**src/rtl/id_ex_stage.sv**
```systemverilog
// ID/EX pipeline register with operand forwarding from EX/MEM and MEM/WB,
// load-use hazard detection, stall hold and flush/bubble insertion.
module id_ex_stage #(
  parameter int unsigned W = 32
) (
  input  logic         clk,
  input  logic         rst,
  input  logic         stall,
  input  logic         flush,
  input  logic         id_valid,
  input  logic [W-1:0] id_rs_data,
  input  logic [W-1:0] id_rt_data,
  input  logic [W-1:0] id_imm,
  input  logic [4:0]   id_rs,
  input  logic [4:0]   id_rt,
  input  logic [4:0]   id_rd,
  input  logic [4:0]   id_shamt,
  input  logic [3:0]   id_alu_ctrl,
  input  logic         id_alu_src,
  input  logic         id_uses_rt,
  input  logic         id_reg_write,
  input  logic         id_mem_read,
  input  logic         id_mem_write,
  input  logic         mem_reg_write,
  input  logic [4:0]   mem_rd,
  input  logic [W-1:0] mem_result,
  input  logic         wb_reg_write,
  input  logic [4:0]   wb_rd,
  input  logic [W-1:0] wb_result,
  output logic [W-1:0] x,
  output logic [W-1:0] y,
  output logic [4:0]   shamt,
  output logic [3:0]   ALUout,
  output logic         ex_valid,
  output logic         ex_reg_write,
  output logic         ex_mem_read,
  output logic         ex_mem_write,
  output logic [4:0]   ex_rd,
  output logic [W-1:0] ex_store_data,
  output logic         hazard_stall
);

  typedef struct packed {
    logic         valid;
    logic         reg_write;
    logic         mem_read;
    logic         mem_write;
    logic         alu_src;
    logic [4:0]   rd;
    logic [4:0]   rs;
    logic [4:0]   rt;
    logic [4:0]   shamt;
    logic [3:0]   alu_ctrl;
    logic [W-1:0] rs_data;
    logic [W-1:0] rt_data;
    logic [W-1:0] imm;
  } ex_regs_t;

  ex_regs_t ex_q, ex_d, id_load;
  logic [W-1:0] fx, frt;

  always_comb begin
    id_load           = '0;
    id_load.valid     = id_valid;
    id_load.reg_write = id_valid & id_reg_write;
    id_load.mem_read  = id_valid & id_mem_read;
    id_load.mem_write = id_valid & id_mem_write;
    id_load.alu_src   = id_alu_src;
    id_load.rd        = id_rd;
    id_load.rs        = id_rs;
    id_load.rt        = id_rt;
    id_load.shamt     = id_shamt;
    id_load.alu_ctrl  = id_alu_ctrl;
    id_load.rs_data   = id_rs_data;
    id_load.rt_data   = id_rt_data;
    id_load.imm       = id_imm;
  end

  // Driven from the current EX contents even when a flush is pending.
  always_comb begin
    hazard_stall = ex_q.valid & ex_q.mem_read & (ex_q.rd != 5'd0) & id_valid &
                   ((ex_q.rd == id_rs) | (id_uses_rt & (ex_q.rd == id_rt)));
  end

  always_comb begin
    ex_d = ex_q;
    if (flush) begin
      ex_d = '0;
    end else if (stall) begin
      ex_d = ex_q;
    end else if (hazard_stall) begin
      ex_d = '0;
    end else begin
      ex_d = id_load;
    end
  end

  always_ff @(posedge clk) begin
    if (rst) begin
      ex_q <= '0;
    end else begin
      ex_q <= ex_d;
    end
  end

  // EX/MEM beats MEM/WB; r0 never forwarded.
  always_comb begin
    fx = ex_q.rs_data;
    if (mem_reg_write && (mem_rd != 5'd0) && (mem_rd == ex_q.rs)) begin
      fx = mem_result;
    end else if (wb_reg_write && (wb_rd != 5'd0) && (wb_rd == ex_q.rs)) begin
      fx = wb_result;
    end
  end

  always_comb begin
    frt = ex_q.rt_data;
    if (mem_reg_write && (mem_rd != 5'd0) && (mem_rd == ex_q.rt)) begin
      frt = mem_result;
    end else if (wb_reg_write && (wb_rd != 5'd0) && (wb_rd == ex_q.rt)) begin
      frt = wb_result;
    end
  end

  always_comb begin
    x             = fx;
    y             = ex_q.alu_src ? ex_q.imm : frt;
    ex_store_data = frt;
    shamt         = ex_q.shamt;
    ALUout        = ex_q.alu_ctrl;
    ex_valid      = ex_q.valid;
    ex_reg_write  = ex_q.reg_write;
    ex_mem_read   = ex_q.mem_read;
    ex_mem_write  = ex_q.mem_write;
    ex_rd         = ex_q.rd;
  end

endmodule

```
**config.mk**
```make
export PLATFORM = ihp-sg13g2
export DESIGN_NAME = id_ex_stage
export DESIGN_NICKNAME = d
export VERILOG_FILES = /design/src/rtl/id_ex_stage.sv
export SDC_FILE = /design/constraint.sdc
export NUM_CORES = 1
export LEC_CHECK = 0
export BUFFER_PORTS_ARGS = -buffer_cell sg13g2_buf_4
export CORE_AREA = 20 20 185 188
export DETAILED_ROUTE_END_ITERATION = 8
export DIE_AREA = 0 0 205 208
export GPL_ROUTABILITY_DRIVEN = 0
export PLACE_DENSITY = 0.82
export SLEW_MARGIN = 20
export SYNTH_ARGS = -nofsm -noshare
export SYNTH_HDL_FRONTEND = slang
export SYNTH_SLANG_ARGS = --single-unit
```
**constraint.sdc**
```tcl
create_clock -name clk -period 1.35 [get_ports clk]
set_input_delay 0.0675 -clock clk [delete_from_list [all_inputs] [get_ports clk]]
set_output_delay 0.0675 -clock clk [all_outputs]
set_load 0.02 [all_outputs]
```
==> results of run 1 <==
-- metrics by stage --
stage / instance area [um^2] / std cells
detailed placement: 20100 / 1455
global placement: 20100 / 1452
floorplan: 14600 / 1092
CTS: 24500 / 1659
-- Yosys cell counts --
master,count,area share [%]
a221oi_1,32,3.4
buf_2,12,0.80
a22oi_1,5,0.40
nand4_1,2,0.16
or2_1,2,0.13
and2_1,3,0.20
inv_1,191,7.6
mux2_1,66,8.8
tiehi,1,0.053
and4_1,1,0.11
nor4_1,7,0.56
buf_4,3,0.32
nand2_1,166,8.8
a21oi_1,60,4.0
xor2_1,20,2.1
nor4_2,2,0.32
a21o_1,2,0.19
nor3_1,3,0.20
nor2_1,2,0.11
nand3_1,1,0.066
xnor2_1,8,0.85
nand2b_1,1,0.066
buf_1,67,3.6
dfrbpq_1,125,45
o21ai_1,186,12
-- kinds of logic after synthesis --
kind of cell              count (synthesis)  share of synthesized area (%)
AOI/OAI and AO/OA                       285                           20.3
xor gates and xnor gates                 28                           2.98
muxes                                    66                           8.77
DFF                                     125                           44.8
other                                     1                         0.0531
and+or+nand+nor                         190                           10.7
buffers and inverters                   273                           12.3
-- timing repair --
| item | CTS |
|---|---|
| gates resized for setup | 88 |
| hold buffers | 128 |
| hold endpoints to repair | 125 |
| pin swaps | 33 |
| setup buffers | 25 |
| endpoints found under the setup margin | 128 |
==> metrics.md, run 1 <==
| Metric | Value |
|---|---|
| Status | stopped before the end |
| Stopped at | global routing (5_1_grt) |
| Stop err | [ERROR DPL-0033] detailed placement checks failed during check placement. |
| Mapped Cells | 968 |
| I/O Buffers | 320 |
| Maximum clock insertion buffer count | 3 |
| Antenna violations before repair | 0 |
| Mapped Area | about 14000 um^2 |
| Ys Warns | 1 |
| IO Pins | around 320 |
| Synth cell types | 25 |
| CTS root buffer | buf_8 |
| Sequential share of the synthesized area | roughly 45% |
| H-tree depth | 5 |
| GRT worst endpoint | y[1] |
| Setup WS pre-CTS | -284 ps |
| CTS Sinks | roughly 130 |
| HPWL after DPL | 35.3 mm |
| #FFs+latches synth | 125 |
| WEP type | output port |
| Largest net degree at the start of global routing | 17 |
| Die height | 208 um |
| Initial Util | approximately 51% |
| Die span in x | about 210 um |
| Avg Inst Size Synth | about 14 um^2 |
| Row cnt | 43 |
| CTS Buf Count | slightly below 50 |
==> inputs of run 2 (changes only) <==
CORE_AREA = 20 20 206 209   (was 20 20 185 188)
DIE_AREA = 0 0 226 229   (was 0 0 205 208)
PLACE_DENSITY = default   (was 0.82)
PLACE_DENSITY_LB_ADDON = 0.15   (was default)
==> metrics.md, run 2 <==
| Metric | Value |
|---|---|
| Status | complete, but fails checks |
| Failing checks | fanout limit, setup timing |
| PD cells | between 400 and 500 nW/um^2 |
| Worst Path Buf+Inv | 5 |
| Ys Warns | 1 (unchanged) |
| Max-cap viol count | 0 |
| IO Pins | 321 (unchanged) |
| Count leader, synth | inv_1 |
| Critical path type | reg -> out |
| Max-fanout violation count | 1 |
| Final setup fails | between 90 and 100 |
| Num tapcells | 0 |
| WP data required | ~1300 ps |
| CTS root buffer | buf_8 |
| GRT overflow | 0 |
| Min-Delay Path Class | in -> reg |
| Final WL | about 47 mm |
| Vias in the first global route | slightly above 9000 |
| Static Leak | approximately 840 nW |
| All-Layer GR Usage | between 10% and 20% |
| Row cnt | 49 (+14%) |
| Ys flop type | dfrbpq_1 |
| Most flop-heavy register | ex_q |
| First-pass GRT wire length | 68.0 mm |
| Startpoint types | flip-flop |
| Max reg flops | around 110 |
| Placed cells | 1465 (+0.69%) |
| Clock latency on the worst-skew pair | around 370 ps |
| CTS tree | done |
| Area share of the largest cell type after synthesis | 44.8% (unchanged) |
| Initial drt markers | between 400 and 500 |
| Mapped Area | 13700 um^2 (unchanged) |
| Fin crit share | 132% |
| Synth area leaders | dfrbpq_1, o21ai_1, nand2_1 |
| Arr. time, crit path | 1710 ps |
| Maximum clock insertion buffer count | 3 (unchanged) |
| Initial Util | 39.7% (-11 points) |
| WL per Instance | approximately 28 um |
| Crit-path max FO | 6 |
| Sequential share of the synthesized area | 44.8% (unchanged) |
| #FFs+latches synth | 125 (unchanged) |
| Max Clock Freq | roughly 560 MHz |
| Crit. End Element | output pin |
| Share of layout cells above drive strength 1 | roughly a third |
| Residual DRC | 0 |
| CTS Sinks | 125 (unchanged) |
| Layout Nets | 1899 |
| Core Box Area | approximately 34000 um^2 |
| Antenna violations before repair | 0 |
| Slowest cell on crit path | buf_4 |
| Synth area leader | dfrbpq_1 |
| Die Area | 51800 um^2 |
| Routed Antenna Nets | 0 |
| Final Hold Vio Count | 0 |
| Setup TNS | -32780 ps |
| Commonest non-fill, non-tap cell in the layout | buf_4 |
| Drt first pass iters | 4 |
| Worst VDD drop | between 0.01 and 0.015 V |
| List of most frequent post-synthesis cells | inv_1, o21ai_1, nand2_1 |
| Antenna diodes | 0 |
| HPWL after DPL | 35.5 mm (+0.47%) |
| Most frequent cells in the layout | buf_4, inv_1, o21ai_1 |
| Via density | ~5.2 |
| P&R area growth vs syn | 90.2% |
| CTS Buf Count | 49 (unchanged) |
| Layout Skew | between 3 and 4 ps |
| Crit-path cells | buf_2 > or2_1 > a221oi_1 > buf_4 > nand2_2 > buf_8 > buf_8 > o21ai_1 > o21ai_1 > buf_4 |
| Cell family with most CP delay | buffers and inverters |
| Avg Inst Size Synth | 14.1 um^2 (unchanged) |
| Die height | 229 um (+10%) |
| RSZ-0062 raised after global routing | yes |
| Slew @ Worst Pin | around 260 ps |
| Worst slew margin | 89.5% |
| Final Util | about three quarters |
| Die span in x | 226 um (+10%) |
| Fin cells | about 1700 |
| I/O Buffers | 320 (unchanged) |
| H-tree depth | 5 (unchanged) |
| Period minus WS final | 1780 ps |
| Worst-path clk slew | approximately 20 ps |
| Synth cell types | 25 (unchanged) |
| Final setup margin | -427 ps |
| Final Power | 11.9 mW |
| Slew Limit Fails | 0 |
| Largest net degree at the start of global routing | 17 |
| Worst path max stage delay | 190 ps |
| Via count | 8844 |
| Mapped Cells | 968 (unchanged) |
run 2: routing by layer:
metal | track usage, % | vias up | wire, um
Metal1 | - | 4567 | -
Metal2 | 29.5 | 4049 | 25200
Metal3 | 17.9 | 228 | 20400
Metal4 | 0.646 | 0 | 1770
Metal5 | 0 | - | 0
run 2: cell type report:
| class | instances | area, um^2 |
|---|---|---|
| Timing Repair Buffer | 632 | 10300 |
| Fill cell | 1428 | 8440 |
| Sequential cell | 125 | 6140 |
| Multi-Input combinational cell | 569 | 6100 |
| Clock buffer | 49 | 1500 |
| Inverter | 191 | 1040 |
| Tie cell | 125 | 907 |
| Clock inverter | 3 | 16.3 |
run 2: repair_timing:
item                                    4_1_cts  5_1_grt
endpoints found under the hold margin       125        0
pin swaps                                    26       45
setup buffers                                27       26
resized for setup                           100      119
endpoints found under the setup margin      211      221
hold buffers                                127        0
run 2: worst paths after layout:
kind,from,to,slack (ps),depth (start not counted)
max,ex_q[109]$_SDFFE_PP0N_,y[29],-430,10
min,flush,ex_rd[1]$_SDFFE_PP0N_,140,6
max reg2reg,ex_rd[3]$_SDFFE_PP0N_,ex_q[45]$_SDFFE_PP0N_,40,10
min reg2reg,shamt[0]$_SDFFE_PP0N_,shamt[0]$_SDFFE_PP0N_,280,2
run 2: worst register-to-register path, delay by kind of cell (launching register included):
family	cells	stage delay, ps
buffers and inverters	5	470
and+or+nand+nor	3	300
AOI/OAI and AO/OA	2	230
DFF	1	190
run 2: through the flow:
step,setup slack [ps],hold slack [ps],instance area [um^2]
floorplan,128,173,14600
global placement,-136,241,20100
detailed placement,-122,242,20100
CTS,-420,92.8,24700
global route,-551,135,26000
finish,-427,140,26000
run 2: logic make-up (layout without fill, tap and decap cells):
family,Yosys count,count (layout),share of synthesized area (%)
xor+xnor,28,28,2.98
flops,125,125,44.8
compound gates,285,285,20.3
simple gates,190,190,10.7
mux,66,66,8.77
buf+inv,273,875,12.3
other cells,1,125,0.0531
run 2: power breakdown:
part	internal (mW)	switching, mW	total, mW
sequential	5.17	0.0458	5.21
combinational	1.03	0.704	1.73
clock	3.51	1.44	4.95
Note: power is estimated with default switching activity, not from simulation.
==> inputs of run 3 (changes only) <==
ABC_AREA = 1   (was default)
CORE_AREA = 20 20 213 216   (was 20 20 206 209)
DIE_AREA = 0 0 233 236   (was 0 0 226 229)
==> metrics.md, run 3 <==
| Metric | Value |
|---|---|
| Initial Util | 39.6% (-0.091 points) |
| Design area | 26800 um^2 (+3.2%) |
| Antenna diodes | 0 (unchanged) |
| RSZ-0062 raised after global routing | yes |
| Final setup fails | 97 (+1.0%) |
| Register-to-Register Path Depth | 13 (+3) |
| Antenna violations before repair | 0 (unchanged) |
| GRT overflow | 0 (unchanged) |
| WP data required | 1280 ps (about the same) |
| Placed cells | 1636 (+12%) |
| Maximum clock insertion buffer count | 3 (unchanged) |
| PD cells | 450 nW/um^2 (-1.7%) |
| Fin Hold WS | 88.3 ps (-52.0 ps) |
| Status | complete, but fails checks |
| Share of layout cells above drive strength 1 | 32.0% (+0.50 points) |
| List of most frequent post-synthesis cells | nand2_1, o21ai_1, a21oi_1 |
| Vias in the first global route | 10084 (+10%) |
| Setup WS pre-CTS | -121 ps (+1.62 ps) |
| Largest net degree at the start of global routing | 17 (unchanged) |
| Crit. End Element | output pin |
| Fin crit share | 127% (-4.9 points) |
| Worst slew margin | 91.9% (+2.5 points) |
| Hold path cells | 5 (-1) |
| Die height | 236 um (+3.1%) |
| Static Leak | 940 nW (+12%) |
| Clock latency on the worst-skew pair | 370 ps (about the same) |
| Avg Inst Size Synth | 13.2 um^2 (-6.1%) |
| Residual DRC | 0 (unchanged) |
| Layout Skew | 8.14 ps (+4.28 ps) |
| Arr. time, crit path | 1640 ps (-70 ps) |
| Ys flop type | dfrbpq_1 |
| Via count | 9844 (+11%) |
| Sequential share of the synthesized area | 41.7% (-3.2 points) |
| Startpoint types | flip-flop |
| P&R area growth vs syn | 82.4% |
| Mapped Cells | 1109 (+15%) |
| Commonest non-fill, non-tap cell in the layout | buf_4 |
| HPWL after DPL | 38.1 mm (+7.4%) |
| Most frequent cells in the layout | buf_4, nand2_1, o21ai_1 |
| Max reg flops | 107 (unchanged) |
| WL per Instance | 27.1 um (-3.0%) |
| Worst-path clk slew | 20 ps (about the same) |
| I/O Buffers | 320 (unchanged) |
| Failing checks | fanout limit, setup timing |
| Period minus WS final | 1710 ps (-65.8 ps) |
| #FFs+latches synth | 125 (unchanged) |
| Worst Hold End | ex_q[31]$_SDFFE_PP0N_ |
| Final setup margin | -362 ps (+65.8 ps) |
| Fin cells | 1852 (+9.3%) |
| Most flop-heavy register | ex_q |
| Worst VDD drop | 0.0169 V (+65%) |
| Crit Reg-Reg Endpoint | ex_q[77]$_SDFFE_PP0N_ |
| All-Layer GR Usage | 11.7% (+0.076 points) |
| First-pass GRT wire length | 72.8 mm (+7.1%) |
| Synth area leaders | dfrbpq_1, nand2_1, o21ai_1 |
| Min-Delay Path Class | in -> reg |
| CTS Sinks | 125 (unchanged) |
| CTS root buffer | buf_8 |
| Routed Antenna Nets | 0 (unchanged) |
| CTS tree | done |
| Slew Limit Fails | 0 (unchanged) |
| Layout Nets | 2057 (+8.3%) |
| Final Util | 72.2% (-3.2 points) |
| Synth cell types | 23 (-8.0%) |
| Critical path type | reg -> out |
| H-tree depth | 5 (unchanged) |
| IO Pins | 321 (unchanged) |
| Reg-to-Reg Start | ex_rd[4]$_SDFFE_PP0N_ |
| Die span in x | 233 um (+3.1%) |
| Count leader, synth | nand2_1 |
| Drt first pass iters | 5 (+1) |
| Final Hold Vio Count | 0 (unchanged) |
| Final Power | 12.1 mW (+1.5%) |
| Max Clock Freq | 584 MHz (+3.8%) |
| Mapped Area | 14700 um^2 (+7.6%) |
| Initial drt markers | 628 (+33%) |
| Via density | 5.32 (+1.8%) |
| Area share of the largest cell type after synthesis | 41.7% (-3.2 points) |
| Max-cap viol count | 0 (unchanged) |
| Num tapcells | 0 (unchanged) |
| Slew @ Worst Pin | 202 ps (-62.3 ps) |
| Row cnt | 51 (+4.1%) |
| Setup TNS | -25200 ps (+7580 ps) |
| Ys Warns | 1 (unchanged) |
| Min-delay src | flush |
| CTS Buf Count | 49 (unchanged) |
| Die Area | 55000 um^2 (+6.2%) |
| Max-fanout violation count | 1 (unchanged) |
| Worst R2R Setup Slack | 80 ps (+40 ps) |
| Crit-path max FO | 7 (+1) |
| Placed Area | 21000 um^2 (+4.6%) |
| Core Box Area | 37100 um^2 (+7.8%) |
| Synth area leader | dfrbpq_1 |
| Final WL | 50.1 mm (+6.0%) |
run 3: changes by cell type after synthesis, moves of 32 or more:
cell,before,now
a21oi_1,60,128
a221oi_1,32,0
inv_1,191,45
mux2_1,66,0
nand2_1,166,240
nand2b_1,1,33
nand3_1,1,116
nand3b_1,0,32
nor2_1,2,40
o21ai_1,186,138
run 3: layout make-up:
class	instances	area, um^2
Clock buffer	49	1500
Clock inverter	3	16.3
Fill cell	1680	10300
Inverter	46	294
Multi-Input combinational cell	830	7640
Sequential cell	125	6150
Tie cell	125	907
Timing Repair Buffer	674	10300
run 3: worst max-delay path, stage by stage (launching register included):
cell and delay, ps:
dfrbpq_2 190, xor2_1 100, nor2_1 60, nor2b_2 160
buf_2 130, buf_16 90, buf_8 70, nand3_1 60
nand3_1 80, nand3_1 160, nand2_2 90, buf_8 90
run 3: cells by family (layout without fill, tap and decap cells):
group	after synthesis	count (layout)	synth area share [%]
XOR/XNOR	26	26	2.57
other	1	125	0.0494
AO/OA/AOI/OAI	266	266	16.4
AND/OR/NAND/NOR	538	538	31.0
flip-flops	125	125	41.7
buffers and inverters	153	772	8.26
run 3: power by group:
part | total, mW | switching [mW] | internal (mW)
Combinational | 1.82 | 0.786 | 1.03
Clock | 4.99 | 1.48 | 3.51
Sequential | 5.26 | 0.0641 | 5.20
run 3: what timing repair did:
item / 4_1_cts / 5_1_grt
endpoints found under the setup margin: 97 / 152
pin swaps: 47 / 74
endpoints found under the hold margin: 125 / 0
resized for setup: 171 / 94
hold buffers: 126 / 0
setup buffers: 26 / 14
run 3: worst max path at each step:
| stage | start | end | slack, ps | depth (start not counted) |
|---|---|---|---|---|
| after floorplan | ex_q[105]$_SDFFE_PP0N_ | y[10] | 250 | 10 |
| after global placement | ex_q[108]$_SDFFE_PP0N_ | y[25] | -20 | 10 |
| after detailed placement | ex_q[114]$_SDFFE_PP0N_ | x[6] | -120 | 10 |
| after CTS | ex_q[105]$_SDFFE_PP0N_ | y[27] | -370 | 11 |
| after global routing | ex_q[108]$_SDFFE_PP0N_ | y[19] | -480 | 10 |
| final | ex_q[106]$_SDFFE_PP0N_ | y[19] | -360 | 11 |
run 3: layer usage:
metal   vias up  global-route usage [%]  wire length (um)
Metal1     5132                       -                 -
Metal2     4472                    29.1             26400
Metal3      230                    18.9             22300
Metal4       10                       0              1420
Metal5        -                       0                65
==> inputs of run 4 (changes only) <==
CORE_AREA = 20 20 166 278   (was 20 20 213 216)
DIE_AREA = 0 0 186 298   (was 0 0 233 236)
==> metrics.md, run 4 (same netlist as run 3, synthesis figures left out) <==
| Metric | Value |
|---|---|
| Status | complete, but fails checks |
| Failing checks | fanout limit, setup timing |
| First-pass GRT wire length | 73.1 mm (+0.43%) |
| H-tree depth | 5 (unchanged) |
| Layout Skew | 4.43 ps (-3.71 ps) |
| Final Power | 12.0 mW (-0.26%) |
| Slew Limit Fails | 0 (unchanged) |
| RSZ-0062 raised after global routing | yes |
| Fin crit share | 127% (about the same) |
| PD cells | 450 nW/um^2 (about the same) |
| Final setup fails | 97 (unchanged) |
| Placed Area | 21000 um^2 (-0.19%) |
| Initial Util | 39.9% (+0.29 points) |
| Antenna diodes | 0 (unchanged) |
| Core Box Area | 36800 um^2 (-0.73%) |
| Worst setup path start | ex_q[114]$_SDFFE_PP0N_ |
| Residual DRC | 0 (unchanged) |
| I/O Buffers | 320 (unchanged) |
| CTS Buf Count | 49 (unchanged) |
| Max Clock Freq | 584 MHz (about the same) |
| All-Layer GR Usage | 11.8% (+0.11 points) |
| Crit-path cells | xnor2_1 > and2_1 > nand4_1 > buf_2 > buf_16 > buf_16 > buf_16 > nand2b_1 > nand3b_1 > o21ai_1 > buf_4 |
| Drt first pass iters | 5 (unchanged) |
| Most numerous cell on the critical path | buf_16 |
| Most frequent cells in the layout | buf_4, nand2_1, o21ai_1 |
| CTS root buffer | buf_8 |
| Final setup margin | -363 ps (-1.07 ps) |
| IO Pins | 321 (unchanged) |
| Period minus WS final | 1710 ps (+1.07 ps) |
| Area occupied by registers | 6150 um^2 (about the same) |
| Max-cap viol count | 0 (unchanged) |
| Slowest cell on crit path | dfrbpq_2 |
| Arr. time, crit path | 1650 ps (about the same) |
| Final Hold Vio Count | 0 (unchanged) |
| Min-delay src | flush |
| Die Area | 55400 um^2 (+0.80%) |
| Most flop-heavy register | ex_q |
| Row cnt | 67 (+31%) |
| Multi-input logic area | 7560 um^2 (-1.0%) |
| Register-to-Register Path Depth | 13 (unchanged) |
| Placed cells | 1619 (-1.0%) |
| CTS Sinks | 125 (unchanged) |
| Commonest non-fill, non-tap cell in the layout | buf_4 |
| Fin cells | 1839 (-0.70%) |
| Worst VDD drop | 0.0179 V (+5.6%) |
| Min-Delay Path Class | in -> reg |
| Worst-path clk slew | 20 ps (about the same) |
| Critical path type | reg -> out |
| WL per Instance | 28.0 um (+3.3%) |
| Cell family with most CP delay | buffers and inverters |
| Share of layout cells above drive strength 1 | 31.9% (-0.046 points) |
| Hold path cells | 5 (unchanged) |
| Clock latency on the worst-skew pair | 370 ps (about the same) |
| Routed Antenna Nets | 0 (unchanged) |
| Reg-to-Reg Start | ex_rd[4]$_SDFFE_PP0N_ |
| WP data required | 1280 ps (about the same) |
| P&R area growth vs syn | 82.0% |
| Worst slew margin | 90.2% (-1.7 points) |
| Maximum clock insertion buffer count | 3 (unchanged) |
| Vias in the first global route | 10059 (-0.25%) |
| Layout Nets | 2044 (-0.63%) |
| Largest net degree at the start of global routing | 17 (unchanged) |
| Via density | 5.44 (+2.3%) |
| Worst Hold End | ex_q[109]$_SDFFE_PP0N_ |
| Crit-path max FO | 6 (-1) |
| CTS tree | done |
| GRT overflow | 0 (unchanged) |
| Crit Reg-Reg Endpoint | ex_mem_write$_SDFFE_PP0N_ |
| HPWL after DPL | 40.1 mm (+5.2%) |
| Crit. End Element | output pin |
| Static Leak | 931 nW (-0.99%) |
| Initial drt markers | 644 (+2.5%) |
| Die height | 298 um (+26%) |
| Startpoint types | flip-flop |
| Die span in x | 186 um (-20%) |
| Antenna violations before repair | 0 (unchanged) |
| Worst R2R Setup Slack | 50 ps (-30 ps) |
| Via count | 10001 (+1.6%) |
| Max-fanout violation count | 1 (unchanged) |
| Fill count | 1660 (-1.2%) |
| Max reg flops | 107 (unchanged) |
| Design area | 26700 um^2 (-0.24%) |
| Worst path max stage delay | 200 ps (about the same) |
| Final WL | 51.4 mm (+2.6%) |
| Worst Path Buf+Inv | 5 (+1) |
| Num tapcells | 0 (unchanged) |
| Slew @ Worst Pin | 246 ps (+43.7 ps) |
[run 4: changes by cell type in the layout (fill, tap and decap cells not counted), sizes merged]
cell and delta:
buf -13
[run 4: how the worst max path moves through the flow]
stage               cells past startpoint                     end  slack [ps]
floorplan                              10                   y[10]         250
global placement                       10                   x[27]         -10
detailed placement                     11  ALUout[3]$_SDFFE_PP0N_         -40
CTS                                    10                   x[15]        -360
global route                           11                   x[17]        -500
finish                                 11                   x[25]        -360
[run 4: layout make-up]
type | instances | share of cell area [%]
inverters | 46 | 1.09
clock inverters | 3 | 0.0611
flip-flops and latches | 125 | 23.0
tie cells | 125 | 3.39
clock buffers | 49 | 5.62
multi-input cells | 830 | 28.3
repair buffers | 661 | 38.6
[run 4: timing repair]
| action | CTS | global route |
|---|---|---|
| hold endpoints to repair | 125 | 0 |
| setup buffers | 24 | 21 |
| pin swaps | 41 | 35 |
| endpoints found under the setup margin | 144 | 119 |
| gates resized for setup | 135 | 114 |
| hold buffers | 126 | 0 |
[run 4: report_power, final]
| group | switching (mW) | total (mW) | internal (mW) |
|---|---|---|---|
| Sequential | 0.0647 | 5.26 | 5.20 |
| Clock | 1.45 | 4.96 | 3.51 |
| Combinational | 0.791 | 1.82 | 1.03 |
| Total | 2.30 | 12.0 | 9.74 |
[run 4: metal layers]
| layer | routed length [um] | up-vias | track usage [%] |
|---|---|---|---|
| Metal1 | - | 5117 | - |
| Metal3 | 21600 | 269 | 17.7 |
| Metal5 | 26 | - | 0 |
| Metal2 | 27800 | 4612 | 30.5 |
| Metal4 | 2060 | 3 | 0.476 |
[run 4: worst min-delay path, stage by stage]
cell and delay, ps:
buf_4 60, nor2_1 40, buf_8 90, inv_1 90, a21oi_1 40
[run 4: metrics by stage]
step / setup slack [ps] / TNS (ps) / utilization, % / hold WS (ps)
2_1_floorplan: 247 / 0 / - / 173
3_3_place_gp: -11.3 / -26.4 / 56.9 / 239
3_5_place_dp: -44.6 / -1130 / 56.9 / 240
4_1_cts: -359 / -27630 / 69.6 / 43.8
5_1_grt: -499 / -40170 / 72.6 / 51.6
6_report: -363 / -27910 / 72.6 / 61.3
